`src/rtl/pipe_ctrl_regs.sv`:
```
// Control pipeline registers ID->EXE->MEM->WB for the 5-stage CPU.
// Provides E/M-stage hazard feedback plus saturating stall/retire counters.
module pipe_ctrl_regs #(
    parameter int CNT_W    = 32,
    parameter int LINK_REG = 31
) (
    input  logic             clock,
    input  logic             reset,
    input  logic             wpcir,
    input  logic             d_wreg,
    input  logic             d_m2reg,
    input  logic             d_wmem,
    input  logic             d_jal,
    input  logic             d_regrt,
    input  logic             d_aluimm,
    input  logic             d_shift,
    input  logic [3:0]       d_aluc,
    input  logic [4:0]       d_rt,
    input  logic [4:0]       d_rd,
    output logic             ewreg,
    output logic             em2reg,
    output logic             ewmem,
    output logic             ejal,
    output logic             ealuimm,
    output logic             eshift,
    output logic [3:0]       ealuc,
    output logic [4:0]       ern,
    output logic             mwreg,
    output logic             mm2reg,
    output logic             mwmem,
    output logic [4:0]       mrn,
    output logic             wwreg,
    output logic             wm2reg,
    output logic [4:0]       wrn,
    output logic [CNT_W-1:0] stall_cnt,
    output logic [CNT_W-1:0] retire_cnt
);

    logic [4:0] w_d_rn;
    logic [4:0] w_e_rn;

    logic             r_ewreg, r_em2reg, r_ewmem, r_ejal, r_ealuimm, r_eshift, r_e_valid;
    logic [3:0]       r_ealuc;
    logic [4:0]       r_ern;
    logic             r_mwreg, r_mm2reg, r_mwmem, r_m_valid;
    logic [4:0]       r_mrn;
    logic             r_wwreg, r_wm2reg, r_w_valid;
    logic [4:0]       r_wrn;
    logic [CNT_W-1:0] r_stall_cnt;
    logic [CNT_W-1:0] r_retire_cnt;

    assign w_d_rn = d_jal ? 5'(LINK_REG) : (d_regrt ? d_rt : d_rd);
    // Non-writing instructions carry rn=0 so the hazard logic never matches them.
    assign w_e_rn = d_wreg ? w_d_rn : 5'd0;

    always_ff @(posedge clock) begin
        if (reset) begin
            r_ewreg      <= 1'b0;
            r_em2reg     <= 1'b0;
            r_ewmem      <= 1'b0;
            r_ejal       <= 1'b0;
            r_ealuimm    <= 1'b0;
            r_eshift     <= 1'b0;
            r_ealuc      <= 4'd0;
            r_ern        <= 5'd0;
            r_e_valid    <= 1'b0;
            r_mwreg      <= 1'b0;
            r_mm2reg     <= 1'b0;
            r_mwmem      <= 1'b0;
            r_mrn        <= 5'd0;
            r_m_valid    <= 1'b0;
            r_wwreg      <= 1'b0;
            r_wm2reg     <= 1'b0;
            r_wrn        <= 5'd0;
            r_w_valid    <= 1'b0;
            r_stall_cnt  <= '0;
            r_retire_cnt <= '0;
        end else begin
            // A stall forces a full bubble regardless of what ID presents.
            r_ewreg   <= wpcir & d_wreg;
            r_em2reg  <= wpcir & d_m2reg;
            r_ewmem   <= wpcir & d_wmem;
            r_ejal    <= wpcir & d_jal;
            r_ealuimm <= wpcir & d_aluimm;
            r_eshift  <= wpcir & d_shift;
            r_ealuc   <= wpcir ? d_aluc : 4'd0;
            r_ern     <= wpcir ? w_e_rn : 5'd0;
            r_e_valid <= wpcir;

            r_mwreg   <= r_ewreg;
            r_mm2reg  <= r_em2reg;
            r_mwmem   <= r_ewmem;
            r_mrn     <= r_ern;
            r_m_valid <= r_e_valid;

            r_wwreg   <= r_mwreg;
            r_wm2reg  <= r_mm2reg;
            r_wrn     <= r_mrn;
            r_w_valid <= r_m_valid;

            if (!wpcir && (r_stall_cnt != {CNT_W{1'b1}}))
                r_stall_cnt <= r_stall_cnt + 1'b1;
            if (r_w_valid && (r_retire_cnt != {CNT_W{1'b1}}))
                r_retire_cnt <= r_retire_cnt + 1'b1;
        end
    end

    assign ewreg      = r_ewreg;
    assign em2reg     = r_em2reg;
    assign ewmem      = r_ewmem;
    assign ejal       = r_ejal;
    assign ealuimm    = r_ealuimm;
    assign eshift     = r_eshift;
    assign ealuc      = r_ealuc;
    assign ern        = r_ern;
    assign mwreg      = r_mwreg;
    assign mm2reg     = r_mm2reg;
    assign mwmem      = r_mwmem;
    assign mrn        = r_mrn;
    assign wwreg      = r_wwreg;
    assign wm2reg     = r_wm2reg;
    assign wrn        = r_wrn;
    assign stall_cnt  = r_stall_cnt;
    assign retire_cnt = r_retire_cnt;

endmodule

```
`config.mk`:
```
export PLATFORM = asap7
export DESIGN_NAME = pipe_ctrl_regs
export DESIGN_NICKNAME = d
export VERILOG_FILES = /design/src/rtl/pipe_ctrl_regs.sv
export SDC_FILE = /design/constraint.sdc
export NUM_CORES = 1
export LEC_CHECK = 0
export ABC_AREA = 1
export BUFFER_PORTS_ARGS = -buffer_cell BUFx2_ASAP7_75t_R
export CAP_MARGIN = 5
export CORE_AREA = 1 1 15.3 15.5
export CORNER = TC
export CTS_CLUSTER_DIAMETER = 40
export DETAILED_ROUTE_END_ITERATION = 10
export DIE_AREA = 0 0 16.3 16.5
export PLACE_DENSITY = 0.69
export SYNTH_ARGS = -nofsm -noshare
export SYNTH_HDL_FRONTEND = slang
export SYNTH_SLANG_ARGS = --single-unit
```
`constraint.sdc`:
```
# times in ps, capacitances in fF
create_clock -name clock -period 293 [get_ports clock]
set_input_delay 29.3 -clock clock [delete_from_list [all_inputs] [get_ports clock]]
set_output_delay 29.3 -clock clock [all_outputs]
set_load 2 [all_outputs]
```
* Word-level counts from Yosys, hierarchy flattened
Cells that the tools add are included.
** Word-level totals
- Bits in writable memories :: 0
- Register bits :: 97
- Memories :: 0
- ROM bits :: 0
- Bits in latches :: 0
** Cells by class
- Divide/modulo/power cells :: 0
- $mul :: 0
- Equality and inequality tests :: 2
- Add/subtract/negate cells :: 2
- Multiplexer cells :: 2
- Shifts and indexed selects :: 0
- Reductions and logical operators :: 5
- Bitwise operators :: 8
- Magnitude comparators :: 0
** Operator list (count)
- 32-bit by 1-bit adder with 32-bit output, second input constant :: 2
- 32-bit != test, second input constant :: 2
- 5-bit 2-to-1 mux :: 2
- 1-bit bitwise AND :: 6
- 3-bit OR reduction :: 1
- 1-bit logical AND :: 2
- 1-bit inverter :: 2
- 2-bit OR reduction :: 1
- 1-bit logical NOT :: 1

* Longest topological paths before layout
Gate-level depths: netlist of run 1.
- Depth after elaboration :: 2
- Depth in mapped cells :: 10
- Gate-level depth less buffers :: 9

* Worst setup path after synthesis of run 1
No wires, ideal clock.
- Kind :: register to register
- Start point :: reg r_retire_cnt[0] (netlist: retire_cnt[0])
- End point :: reg r_retire_cnt[17] (netlist: retire_cnt[17])
- Required time :: 272.5 ps
- Stages on the path, launching flop included :: 9
- Path slack :: 6.9 ps
- Data arrival time :: 265.6 ps
- Path buffers :: 1
- Path through :: DFFHQNx1 -> NOR2x2 -> NAND2x2 -> NOR2x2 -> NAND2x1 -> NOR2x1 -> BUFx3 -> OA21x2 -> NOR2x2
** On the way
- Cells in the longest elaborated chain, start to end :: 2
- Elaborated cells between the ends (all ways) :: 3
** RTL lines
- from (decl) :: RTL line 50 : logic [CNT_W-1:0] r_retire_cnt;
- from (signal assigned) :: RTL line 104 : r_retire_cnt <= r_retire_cnt + 1'b1;
- parallel branches: the longest is 2 deep, another holds 32-bit by 1-bit adder with 32-bit output
Parallel ways; which one is timed is not known.
A chain may end at the register's enable or synchronous reset.

* Worst setup path in the final report of run 1
- Start point :: reg r_retire_cnt[16] (netlist: retire_cnt[16])
- End point :: reg r_retire_cnt[0] (netlist: retire_cnt[0])
** On the way
- Cells in the longest elaborated chain, start to end :: 2
** RTL lines
- 32-bit != test :: RTL line 103 : if (r_w_valid && (r_retire_cnt != {CNT_W{1'b1}}))
- 1-bit logical AND :: RTL line 103
No other way between the ends.

==> impl_metrics.py, run 1 <==
metrics = {
    "outcome": {
        "run_status": "complete, no violations",
    },
    "yosys": {
        "synth.lib_cells_used.distinct": 26,
        "synth-seq-cells": 97,
        "post_synth.cell_area_avg_um2": 0.115,
        "postSynthCellCount": 780,
        "synth_sequential_area_ratio_pct": 31.5,
        "synth-simple-area-share_pct": 40.6,
        "synth-xor-area-share_pct": 1.25,
        "largest_family_of_logic_cells_by_synthesized_area": "simple AND/OR/NAND/NOR gates",
        "yosysWarningCount": 1,
        "post_synth_fa_ha_maj_area_fraction_pct": 0,
        "syn_nets": 804,
        "synth_compound_area_share_pct": 18.0,
        "netlist_area_um2": 89.8,
    },
    "worst_setup_path": {
        "worstPathMaxFanout": 14,
        "path_class": "reg2reg",
        "cp_data_arrival_time_ps": 341,
        "critPathCaptureType": "flip-flop",
        "cp-start-kind": "flip-flop",
        "worstPathRequired_ps": 349,
    },
    "clock_network": {
        "reg_clk_slew_reported_paths_ps": 38,
        "cts_tree": "built",
        "cts_sinks": 97,
        "cts.root.buffer_cell": "BUFx4_ASAP7_75t_R",
        "clk_latency_ps": 71,
        "cts_inserted_buffers": 9,
        "h_tree_depth": 3,
        "cts_max_path_buffers": 2,
    },
    "floorplanning": {
        "die_width_um": 16.3,
        "row_count": 53,
        "die_area_um2": 269,
        "floorplan.core_area_um2": 204,
        "number_of_top_level_pins": 118,
        "die_height_um": 16.5,
        "floorplan.initialDensity_pct": 44.0,
    },
    "finish": {
        "antennaDiodeCount": 0,
        "seqCellArea_um2": 28.3,
        "ratio_of_cells_with_drive_above_1_in_the_final_layout_pct": 33.9,
        "layout.cells.most_common_list": "BUFx2_ASAP7_75t_R, NOR2x1_ASAP7_75t_R, INVx1_ASAP7_75t_R, NAND2x1_ASAP7_75t_R, DFFHQNx1_ASAP7_75t_R",
        "multi_input_area_um2": 53.8,
        "finalNetCount": 1033,
        "mostFrequentLayoutCell": "BUFx2_ASAP7_75t_R",
        "flow.area_growth_from_synthesis_pct": 26.0,
        "utilization_pct": 55.5,
        "fill_cells": 1109,
    },
    "global_route": {
        "largest_net_degree_at_the_start_of_global_routing": 54,
        "global_route.overflow_total": 0,
        "globalRouteTotalUtil_pct": 9.26,
        "grt_pass1_vias": 6528,
        "global_route_wire_length_before_repair_um": 3170,
    },
    "timing": {
        "period_minus_slack_ps": 285,
        "max_clock_freq_mhz": 3510,
        "worst_hold_margin_ps": 4.22,
        "grt_setup_unrepaired": "yes",
        "maxSlewHeadroom_pct": 65.5,
        "setup_viol": 0,
        "finalHoldViolCount": 0,
        "layout_worst_path_cycle_share_pct": 97.4,
        "clk_skew_ps": 6.37,
        "tightestPinTransition_ps": 110,
        "final-max-slew-violation-count": 0,
    },
    "routing": {
        "ant_nets": 0,
        "wl_per_cell_um": 1.77,
        "post-route-drc-count": 0,
        "via_per_inst": 6.13,
        "wl_um": 1990,
        "drt_iter0_drc": 70,
        "vias": 6866,
        "first_pass_iters": 3,
    },
    "power_and_ir_drop": {
        "cellLeakagePower_nw": 106,
        "power_frac_clock_pct": 36.8,
        "cell_internal_pwr_mw": 0.507,
        "power_density_mw_per_mm2": 6430,
        "vdd_ir_drop_max_mv": 2.68,
        "switching_share_pct": 30.4,
        "share_seq_of_total_power_pct": 54.5,
        "share_comb_of_total_power_pct": 8.7,
        "netSwitchingPower_mw": 0.222,
    },
    "placement": {
        "place_hpwl_um": 1570,
        "buffer_ports.inserted": 117,
        "gp_congestion": 0.575,
    },
    "min_path": {
        "min-delay-path-class": "in2reg",
    },
    "run": {
        "maxCapViolCount": 0,
    },
}
==> area by class of cell <==
class	count	area share, %
Timing Repair Buffer	244	17.2
Tap cell	106	2.73
Multi-Input combinational cell	534	47.6
Inverter	123	4.82
Clock inverter	7	1.85
Clock buffer	9	0.812
Sequential cell	97	25.0
==> registers in the layout, summed over array words and instances (netlist names), 4 cells and up <==
name and flops:
ern 5, stall_cnt 32, wrn 5, mrn 5, retire_cnt 32, ealuc 4
==> timing repair <==
action	4_1_cts	5_1_grt
endpoints found under the hold margin	15	0
pin swaps	0	3
setup buffers	1	12
resized for setup	0	4
hold buffers	37	0
setup endpoints to repair	1	27
==> worst paths after layout <==
| path | from | end | slack (ps) | cells after the start |
|---|---|---|---|---|
| worst max register to register | retire_cnt[16]$_SDFFE_PP0P_ | retire_cnt[0]$_SDFFE_PP0P_ | 8 | 9 |
| worst min register to register | r_e_valid$_SDFF_PP0_ | r_m_valid$_SDFF_PP0_ | 45 | 1 |
| worst min-delay path | d_aluc[1] | ealuc[1]$_SDFF_PP0_ | 4 | 4 |
| worst max-delay path | retire_cnt[16]$_SDFFE_PP0P_ | retire_cnt[0]$_SDFFE_PP0P_ | 8 | 9 |
==> critical path, stage by stage (launching register included) <==
cell                  delay, ps
DFFHQNx1_ASAP7_75t_R         70
NOR2x1_ASAP7_75t_R           23
NAND2x1_ASAP7_75t_R          23
NOR2x2_ASAP7_75t_R           21
NAND2x1_ASAP7_75t_R          24
INVx2_ASAP7_75t_R            16
AOI21x1_ASAP7_75t_R          16
BUFx6f_ASAP7_75t_R           32
XOR2x2_ASAP7_75t_R           33
NOR2x1_ASAP7_75t_R            9
==> kinds of logic after synthesis <==
kind of cell | count (synthesis)
buffers and inverters | 149
flip-flops | 97
XOR/XNOR | 7
AO/OA/AOI/OAI | 147
AND/OR/NAND/NOR | 380
==> cells in the mapped netlist <==
cell type	instances	share of area, %
NOR2x1_ASAP7_75t_R	147	14
INVx1_ASAP7_75t_R	120	5.8
NAND2x1_ASAP7_75t_R	117	11
DFFHQNx1_ASAP7_75t_R	97	31
AOI21x1_ASAP7_75t_R	58	7.5
OAI21x1_ASAP7_75t_R	47	6.1
AND2x2_ASAP7_75t_R	40	3.9
AO21x1_ASAP7_75t_R	30	2.9
AND3x1_ASAP7_75t_R	19	1.9
NOR3x1_ASAP7_75t_R	19	3.4
NOR2x2_ASAP7_75t_R	14	2.3
BUFx2_ASAP7_75t_R	13	1.1
OA21x2_ASAP7_75t_R	11	1.3
NAND3x1_ASAP7_75t_R	8	1.4
BUFx3_ASAP7_75t_R	7	0.68
XOR2x2_ASAP7_75t_R	7	1.3
AND4x1_ASAP7_75t_R	6	0.68
NAND2x2_ASAP7_75t_R	5	0.81
BUFx6f_ASAP7_75t_R	3	0.49
INVx2_ASAP7_75t_R	3	0.19
OR3x1_ASAP7_75t_R	3	0.29
BUFx4f_ASAP7_75t_R	2	0.26
AND2x4_ASAP7_75t_R	1	0.16
AOI211x1_ASAP7_75t_R	1	0.19
BUFx4_ASAP7_75t_R	1	0.11
OR4x1_ASAP7_75t_R	1	0.11
==> power by group through the flow <==
stage	sequential (mW)	combinational, mW	clock, mW
2_1_floorplan	0.415	0.0384	0
3_3_place_gp	0.415	0.0546	0
3_5_place_dp	0.415	0.0548	0
4_1_cts	0.397	0.0629	0.271
5_1_grt	0.397	0.0664	0.281
6_report	0.397	0.0635	0.268
==> routing by layer <==
metal  wire (µm)  share of wire, %  track usage [%]  vias up
M7             0                 0                0        -
M1             -                 -                -     2863
M3          1010                51             19.9      337
M4           167               8.4             2.81       72
M5            51               2.6             1.94        0
M2           760                38             20.2     3594
M6             0                 0                0        0
==> metrics by stage <==
step / instance area (µm²) / cells / setup WS (ps) / TNS, ps / power [mW]
3_5_place_dp: 106 / 1054 / 2.80 / 0 / 0.470
3_3_place_gp: 106 / 1054 / 2.81 / 0 / 0.469
6_report: 113 / 1120 / 7.71 / 0 / 0.728
2_1_floorplan: 89.8 / 780 / 6.93 / 0 / 0.453
5_1_grt: 113 / 1120 / -2.55 / -7.32 / 0.744
4_1_cts: 112 / 1108 / 0.291 / 0 / 0.730
No activity file was read; power rests on OpenSTA's default activity.
==> run 2: changes to the inputs <==
- PLACE_DENSITY: 0.69 -> not set
- PLACE_DENSITY_LB_ADDON: not set -> 0.05
==> run 2 against run 1 <==
Global-route usage is 0.39 points higher. Critical endpoint is now stall_cnt[0]$_SDFFE_PP0P_. First-iteration DRC count is 39% higher. Final area decreased by 1.0%. Via count up 2.8%. Largest power group unchanged.
==> impl_metrics.py, run 2 (synthesis gave the netlist of run 1 again) <==
metrics = {
    "outcome": {
        "run_status": "complete, no violations",
    },
    "clock_network": {
        "cts_tree": "built",
        "h_tree_depth": 3,
        "cts.root.buffer_cell": "BUFx4_ASAP7_75t_R",
        "cts_max_path_buffers": 2,
        "cts_inserted_buffers": 9,
        "reg_clk_slew_reported_paths_ps": 33,
        "cts_sinks": 97,
        "clk_latency_ps": 69,
    },
    "power_and_ir_drop": {
        "vdd_ir_drop_max_mv": 2.37,
        "cellLeakagePower_nw": 104,
        "power_density_mw_per_mm2": 6230,
    },
    "routing": {
        "wl_um": 2120,
        "post-route-drc-count": 0,
        "m4_length_um": 241,
        "wl_per_cell_um": 1.91,
        "via_per_inst": 6.35,
        "drt_iter0_drc": 97,
        "wl_m2_um": 866,
        "m3_wirelength_um": 954,
        "ant_nets": 0,
        "vias": 7060,
        "first_pass_iters": 4,
    },
    "timing": {
        "finalHoldViolCount": 0,
        "maxSlewHeadroom_pct": 34.5,
        "tightestPinTransition_ps": 210,
        "total_negative_slack_ps": 0,
        "setup_viol": 0,
        "final_ws_setup_ps": 4.83,
        "max_clock_freq_mhz": 3470,
        "period_minus_slack_ps": 288,
        "grt_setup_unrepaired": "yes",
        "final-max-slew-violation-count": 0,
        "layout_worst_path_cycle_share_pct": 98.4,
        "clk_skew_ps": 5.93,
    },
    "min_path": {
        "min-delay-path-class": "in2reg",
        "timing.hold.worst.start": "reset",
        "min_path_cells": 3,
        "holdPathEnd": "stall_cnt[7]$_SDFFE_PP0P_",
    },
    "global_route": {
        "globalRouteTotalUtil_pct": 9.66,
        "grt_pass1_vias": 6724,
        "largest_net_degree_at_the_start_of_global_routing": 54,
        "global_route_wire_length_before_repair_um": 3300,
        "global_route.overflow_total": 0,
    },
    "floorplanning": {
        "die_width_um": 16.3,
        "floorplan.core_area_um2": 204,
        "floorplan.initialDensity_pct": 44.0,
        "number_of_top_level_pins": 118,
        "die_area_um2": 269,
        "row_count": 53,
        "die_height_um": 16.5,
    },
    "worst_setup_path": {
        "cp-start-kind": "flip-flop",
        "worstPathRequired_ps": 345,
        "cp_data_arrival_time_ps": 340,
        "worst-r2r-cell-count": 8,
        "worstPathMaxFanout": 7,
        "setup.worst_path.start": "stall_cnt[6]$_SDFFE_PP0P_",
        "regToRegSetupSlack_ps": 5,
        "critPathCaptureType": "flip-flop",
        "path_class": "reg2reg",
        "critical_path.reg2reg.endpoint": "stall_cnt[0]$_SDFFE_PP0P_",
        "r2r-start": "stall_cnt[6]$_SDFFE_PP0P_",
    },
    "finish": {
        "ratio_of_cells_with_drive_above_1_in_the_final_layout_pct": 33.7,
        "flow.area_growth_from_synthesis_pct": 24.7,
        "mostFrequentLayoutCell": "BUFx2_ASAP7_75t_R",
        "layout.cells.most_common_list": "BUFx2_ASAP7_75t_R, NOR2x1_ASAP7_75t_R, INVx1_ASAP7_75t_R, NAND2x1_ASAP7_75t_R, DFFHQNx1_ASAP7_75t_R",
        "final_cell_area_um2": 112,
        "antennaDiodeCount": 0,
        "finalNetCount": 1024,
    },
    "placement": {
        "buffer_ports.inserted": 117,
        "area_after_detailed_placement_um2": 104,
        "gp_congestion": 0.586,
        "place_hpwl_um": 1650,
        "dpl_worst_slack_ps": -2.32,
    },
    "run": {
        "maxCapViolCount": 0,
    },
}
run 2: cell count changes in the layout (fill, tap and decap cells not counted), moves of 2 or more:
cell                 previous run  this run
NAND2x2_ASAP7_75t_R             6         9
NAND2x1_ASAP7_75t_R           116       113
BUFx3_ASAP7_75t_R              82        72
NOR2x1_ASAP7_75t_R            147       145
INVx8_ASAP7_75t_R               2         0
NOR2x2_ASAP7_75t_R             14        16
INVx5_ASAP7_75t_R               0         2
BUFx2_ASAP7_75t_R             154       156
run 2: per-layer routing:
metal / vias to the layer above / GRT usage, % / part of all wire, %
M4: 67 / 4.07 / 11
M3: 352 / 17.9 / 45
M1: 2845 / - / -
M2: 3796 / 22.8 / 41
M5: 0 / 2.55 / 2.9
M6: 0 / 0 / 0
M7: - / 0 / 0
run 2: worst max path at each step:
stage | to | slack, ps | cells after the start
floorplan | retire_cnt[17]$_SDFFE_PP0P_ | 7 | 8
global placement | retire_cnt[17]$_SDFFE_PP0P_ | 2 | 8
detailed placement | retire_cnt[19]$_SDFFE_PP0P_ | -2 | 8
CTS | retire_cnt[17]$_SDFFE_PP0P_ | 0.1 | 8
global route | stall_cnt[0]$_SDFFE_PP0P_ | -2 | 8
finish | stall_cnt[0]$_SDFFE_PP0P_ | 5 | 8
run 2: power by group:
group | internal, mW | total (mW) | switching (mW)
clock | 0.0781 | 0.237 | 0.158
sequential | 0.394 | 0.397 | 0.00323
combinational | 0.0297 | 0.0636 | 0.0337
total | 0.502 | 0.697 | 0.195
run 2: layout make-up:
type	instances	area, µm²
inverters	123	5.44
clock inverters	6	1.34
fillers	1150	92.0
flip-flops and latches	97	28.3
repair buffers	235	18.7
well taps	106	3.09
clock buffers	10	1.04
multi-input cells	534	54.1
run 2: timing repair:
item / in CTS / in global routing
endpoints found under the setup margin: 4 / 8
cloned: 0 / 0
setup buffers: 6 / 17
endpoints found under the hold margin: 15 / 0
pin swaps: 2 / 9
hold buffers: 39 / 0
gates resized for setup: 0 / 7
run 2: per-stage QoR:
step	utilization [%]	power [mW]	hold slack, ps	instances
2_1_floorplan	-	0.453	31.9	780
3_3_place_gp	51.2	0.469	49.7	1033
3_5_place_dp	51.2	0.469	49.5	1033
4_1_cts	54.0	0.702	6.38	1094
5_1_grt	54.9	0.719	9.47	1111
6_report	54.9	0.697	10.3	1111
run 2: critical path, cell delays in order (launching register included):
cell and delay [ps]:
DFFHQNx1_ASAP7_75t_R 62, NOR2x1_ASAP7_75t_R 26, NAND2x1_ASAP7_75t_R 27, NOR2x2_ASAP7_75t_R 26
AND2x2_ASAP7_75t_R 33, AOI21x1_ASAP7_75t_R 23, BUFx6f_ASAP7_75t_R 29, XOR2x2_ASAP7_75t_R 30
NOR2x1_ASAP7_75t_R 10
==> run 3: changes to the inputs <==
- clock period: 293 -> 370 ps (I/O delays scaled with it)
==> run 3 against run 2 <==
Sequential share of layout area grew 1.7 points. Wire length shrank 4.7%. Register-to-register slack gained 32 ps. Cell count shrank 6.9%. Combinational power shrank 28%. Power shrank 15%. Utilization shrank 3.4 points. Flip-flop and latch count is the same. Maximum frequency shrank 14%. Via count shrank 5.7%.
==> impl_metrics.py, run 3 (synthesis gave the netlist of run 1 again) <==
metrics = {
    "power_and_ir_drop": {
        "share_comb_of_total_power_pct": 7.6,
        "cell_internal_pwr_mw": 0.449,
        "vdd_ir_drop_max_mv": 2.00,
        "cellLeakagePower_nw": 89.9,
        "share_seq_of_total_power_pct": 52.9,
        "switching_share_pct": 24.7,
        "netSwitchingPower_mw": 0.147,
        "power_density_mw_per_mm2": 5670,
        "power_frac_clock_pct": 39.4,
    },
    "worst_setup_path": {
        "worstPathMaxFanout": 23,
        "worstPathRequired_ps": 436,
        "critPathCaptureType": "flip-flop",
        "path_class": "reg2reg",
        "cp_data_arrival_time_ps": 400,
        "worst-r2r-cell-count": 8,
        "cp-start-kind": "flip-flop",
    },
    "finish": {
        "finalNetCount": 947,
        "flow.area_growth_from_synthesis_pct": 17.0,
        "ratio_of_cells_with_drive_above_1_in_the_final_layout_pct": 27.6,
        "mostFrequentLayoutCell": "NOR2x1_ASAP7_75t_R",
        "antennaDiodeCount": 0,
        "layout.cells.most_common_list": "NOR2x1_ASAP7_75t_R, BUFx2_ASAP7_75t_R, INVx1_ASAP7_75t_R, NAND2x1_ASAP7_75t_R, DFFHQNx1_ASAP7_75t_R",
    },
    "clock_network": {
        "post_cts_resize_count": 0,
        "clk_latency_ps": 68,
        "cts.root.buffer_cell": "BUFx4_ASAP7_75t_R",
        "h_tree_depth": 3,
        "postCtsSetupBuffers": 0,
        "cts_sinks": 97,
        "cts_max_path_buffers": 2,
        "cts_tree": "built",
        "cts_inserted_buffers": 9,
        "reg_clk_slew_reported_paths_ps": 33,
    },
    "floorplanning": {
        "die_area_um2": 269,
        "row_count": 53,
        "number_of_top_level_pins": 118,
        "floorplan.initialDensity_pct": 44.0,
        "die_width_um": 16.3,
        "floorplan.core_area_um2": 204,
        "die_height_um": 16.5,
    },
    "global_route": {
        "global_route.overflow_total": 0,
        "grt_pass1_vias": 6328,
        "globalRouteTotalUtil_pct": 9.27,
        "global_route_wire_length_before_repair_um": 3170,
        "largest_net_degree_at_the_start_of_global_routing": 54,
    },
    "placement": {
        "buffer_ports.inserted": 117,
        "gp_congestion": 0.590,
        "place_hpwl_um": 1620,
        "dpl_worst_slack_ps": 42.8,
    },
    "routing": {
        "first_pass_iters": 4,
        "vias": 6659,
        "wl_um": 2020,
        "via_per_inst": 6.44,
        "drt_iter0_drc": 91,
        "wl_per_cell_um": 1.96,
        "post-route-drc-count": 0,
        "ant_nets": 0,
    },
    "min_path": {
        "min-delay-path-class": "in2reg",
        "min_path_cells": 3,
    },
    "timing": {
        "maxSlewHeadroom_pct": 34.4,
        "layout_worst_path_cycle_share_pct": 90.1,
        "final_ws_setup_ps": 36.6,
        "worst_hold_margin_ps": 8.05,
        "total_negative_slack_ps": 0,
        "final-max-slew-violation-count": 0,
        "clk_skew_ps": 6.15,
        "max_clock_freq_mhz": 3000,
        "tightestPinTransition_ps": 210,
        "setup_viol": 0,
        "finalHoldViolCount": 0,
        "period_minus_slack_ps": 333,
        "grt_setup_unrepaired": "no",
    },
    "outcome": {
        "run_status": "complete, no violations",
    },
    "run": {
        "maxCapViolCount": 0,
    },
}
run 3: worst max-delay path, stage by stage, from the launching register on:
cell and delay (ps):
DFFHQNx1_ASAP7_75t_R 77, NOR2x2_ASAP7_75t_R 28, NAND2x1_ASAP7_75t_R 35, NOR2x2_ASAP7_75t_R 27
NAND2x1_ASAP7_75t_R 26, NOR2x2_ASAP7_75t_R 57, NOR2x1_ASAP7_75t_R 33, NOR2x1_ASAP7_75t_R 14
AND2x2_ASAP7_75t_R 29
run 3: path summary, 6_finish.rpt:
kind / from / to / slack [ps]
max: stall_cnt[8]$_SDFFE_PP0P_ / stall_cnt[15]$_SDFFE_PP0P_ / 37
min: d_jal / ejal$_SDFF_PP0_ / 8
max reg2reg: stall_cnt[8]$_SDFFE_PP0P_ / stall_cnt[15]$_SDFFE_PP0P_ / 37
min reg2reg: r_m_valid$_SDFF_PP0_ / r_w_valid$_SDFF_PP0_ / 46
run 3: metrics by stage:
step / area, µm² / power (mW) / std cells / utilization (%)
6_report: 105 / 0.595 / 1034 / 51.5
5_1_grt: 105 / 0.610 / 1034 / 51.5
4_1_cts: 105 / 0.599 / 1034 / 51.5
3_5_place_dp: 101 / 0.371 / 995 / 49.4
3_3_place_gp: 101 / 0.370 / 995 / 49.4
2_1_floorplan: 89.8 / 0.359 / 780 / -
run 3: per-layer routing:
layer	global-route usage, %	vias to the layer above	wire (µm)
M7	0	-	0
M6	0	0	0
M5	2.11	0	50
M4	4.00	55	226
M3	17.1	321	897
M2	22.2	3592	850
M1	-	2691	-
run 3: layout make-up:
| class | instances | area [µm²] |
|---|---|---|
| inverter | 123 | 5.44 |
| multi-input combinational | 534 | 53.8 |
| timing repair buffer | 158 | 11.8 |
| sequential | 97 | 28.3 |
| clock inverter | 4 | 0.627 |
| fill | 1122 | 99.0 |
| clock buffer | 12 | 2.00 |
| tap | 106 | 3.09 |
run 3: repair_timing:
item / 4_1_cts / 5_1_grt
setup endpoints to repair: 0 / 0
hold buffers: 23 / 0
endpoints found under the hold margin: 15 / 0
run 3: power by group through the flow:
| stage | Clock, mW | Sequential (mW) | Combinational (mW) |
|---|---|---|---|
| finish | 0.235 | 0.315 | 0.0455 |
| global route | 0.247 | 0.315 | 0.0478 |
| CTS | 0.239 | 0.315 | 0.0457 |
| detailed placement | 0 | 0.329 | 0.0416 |
| global placement | 0 | 0.329 | 0.0414 |
| floorplan | 0 | 0.329 | 0.0304 |
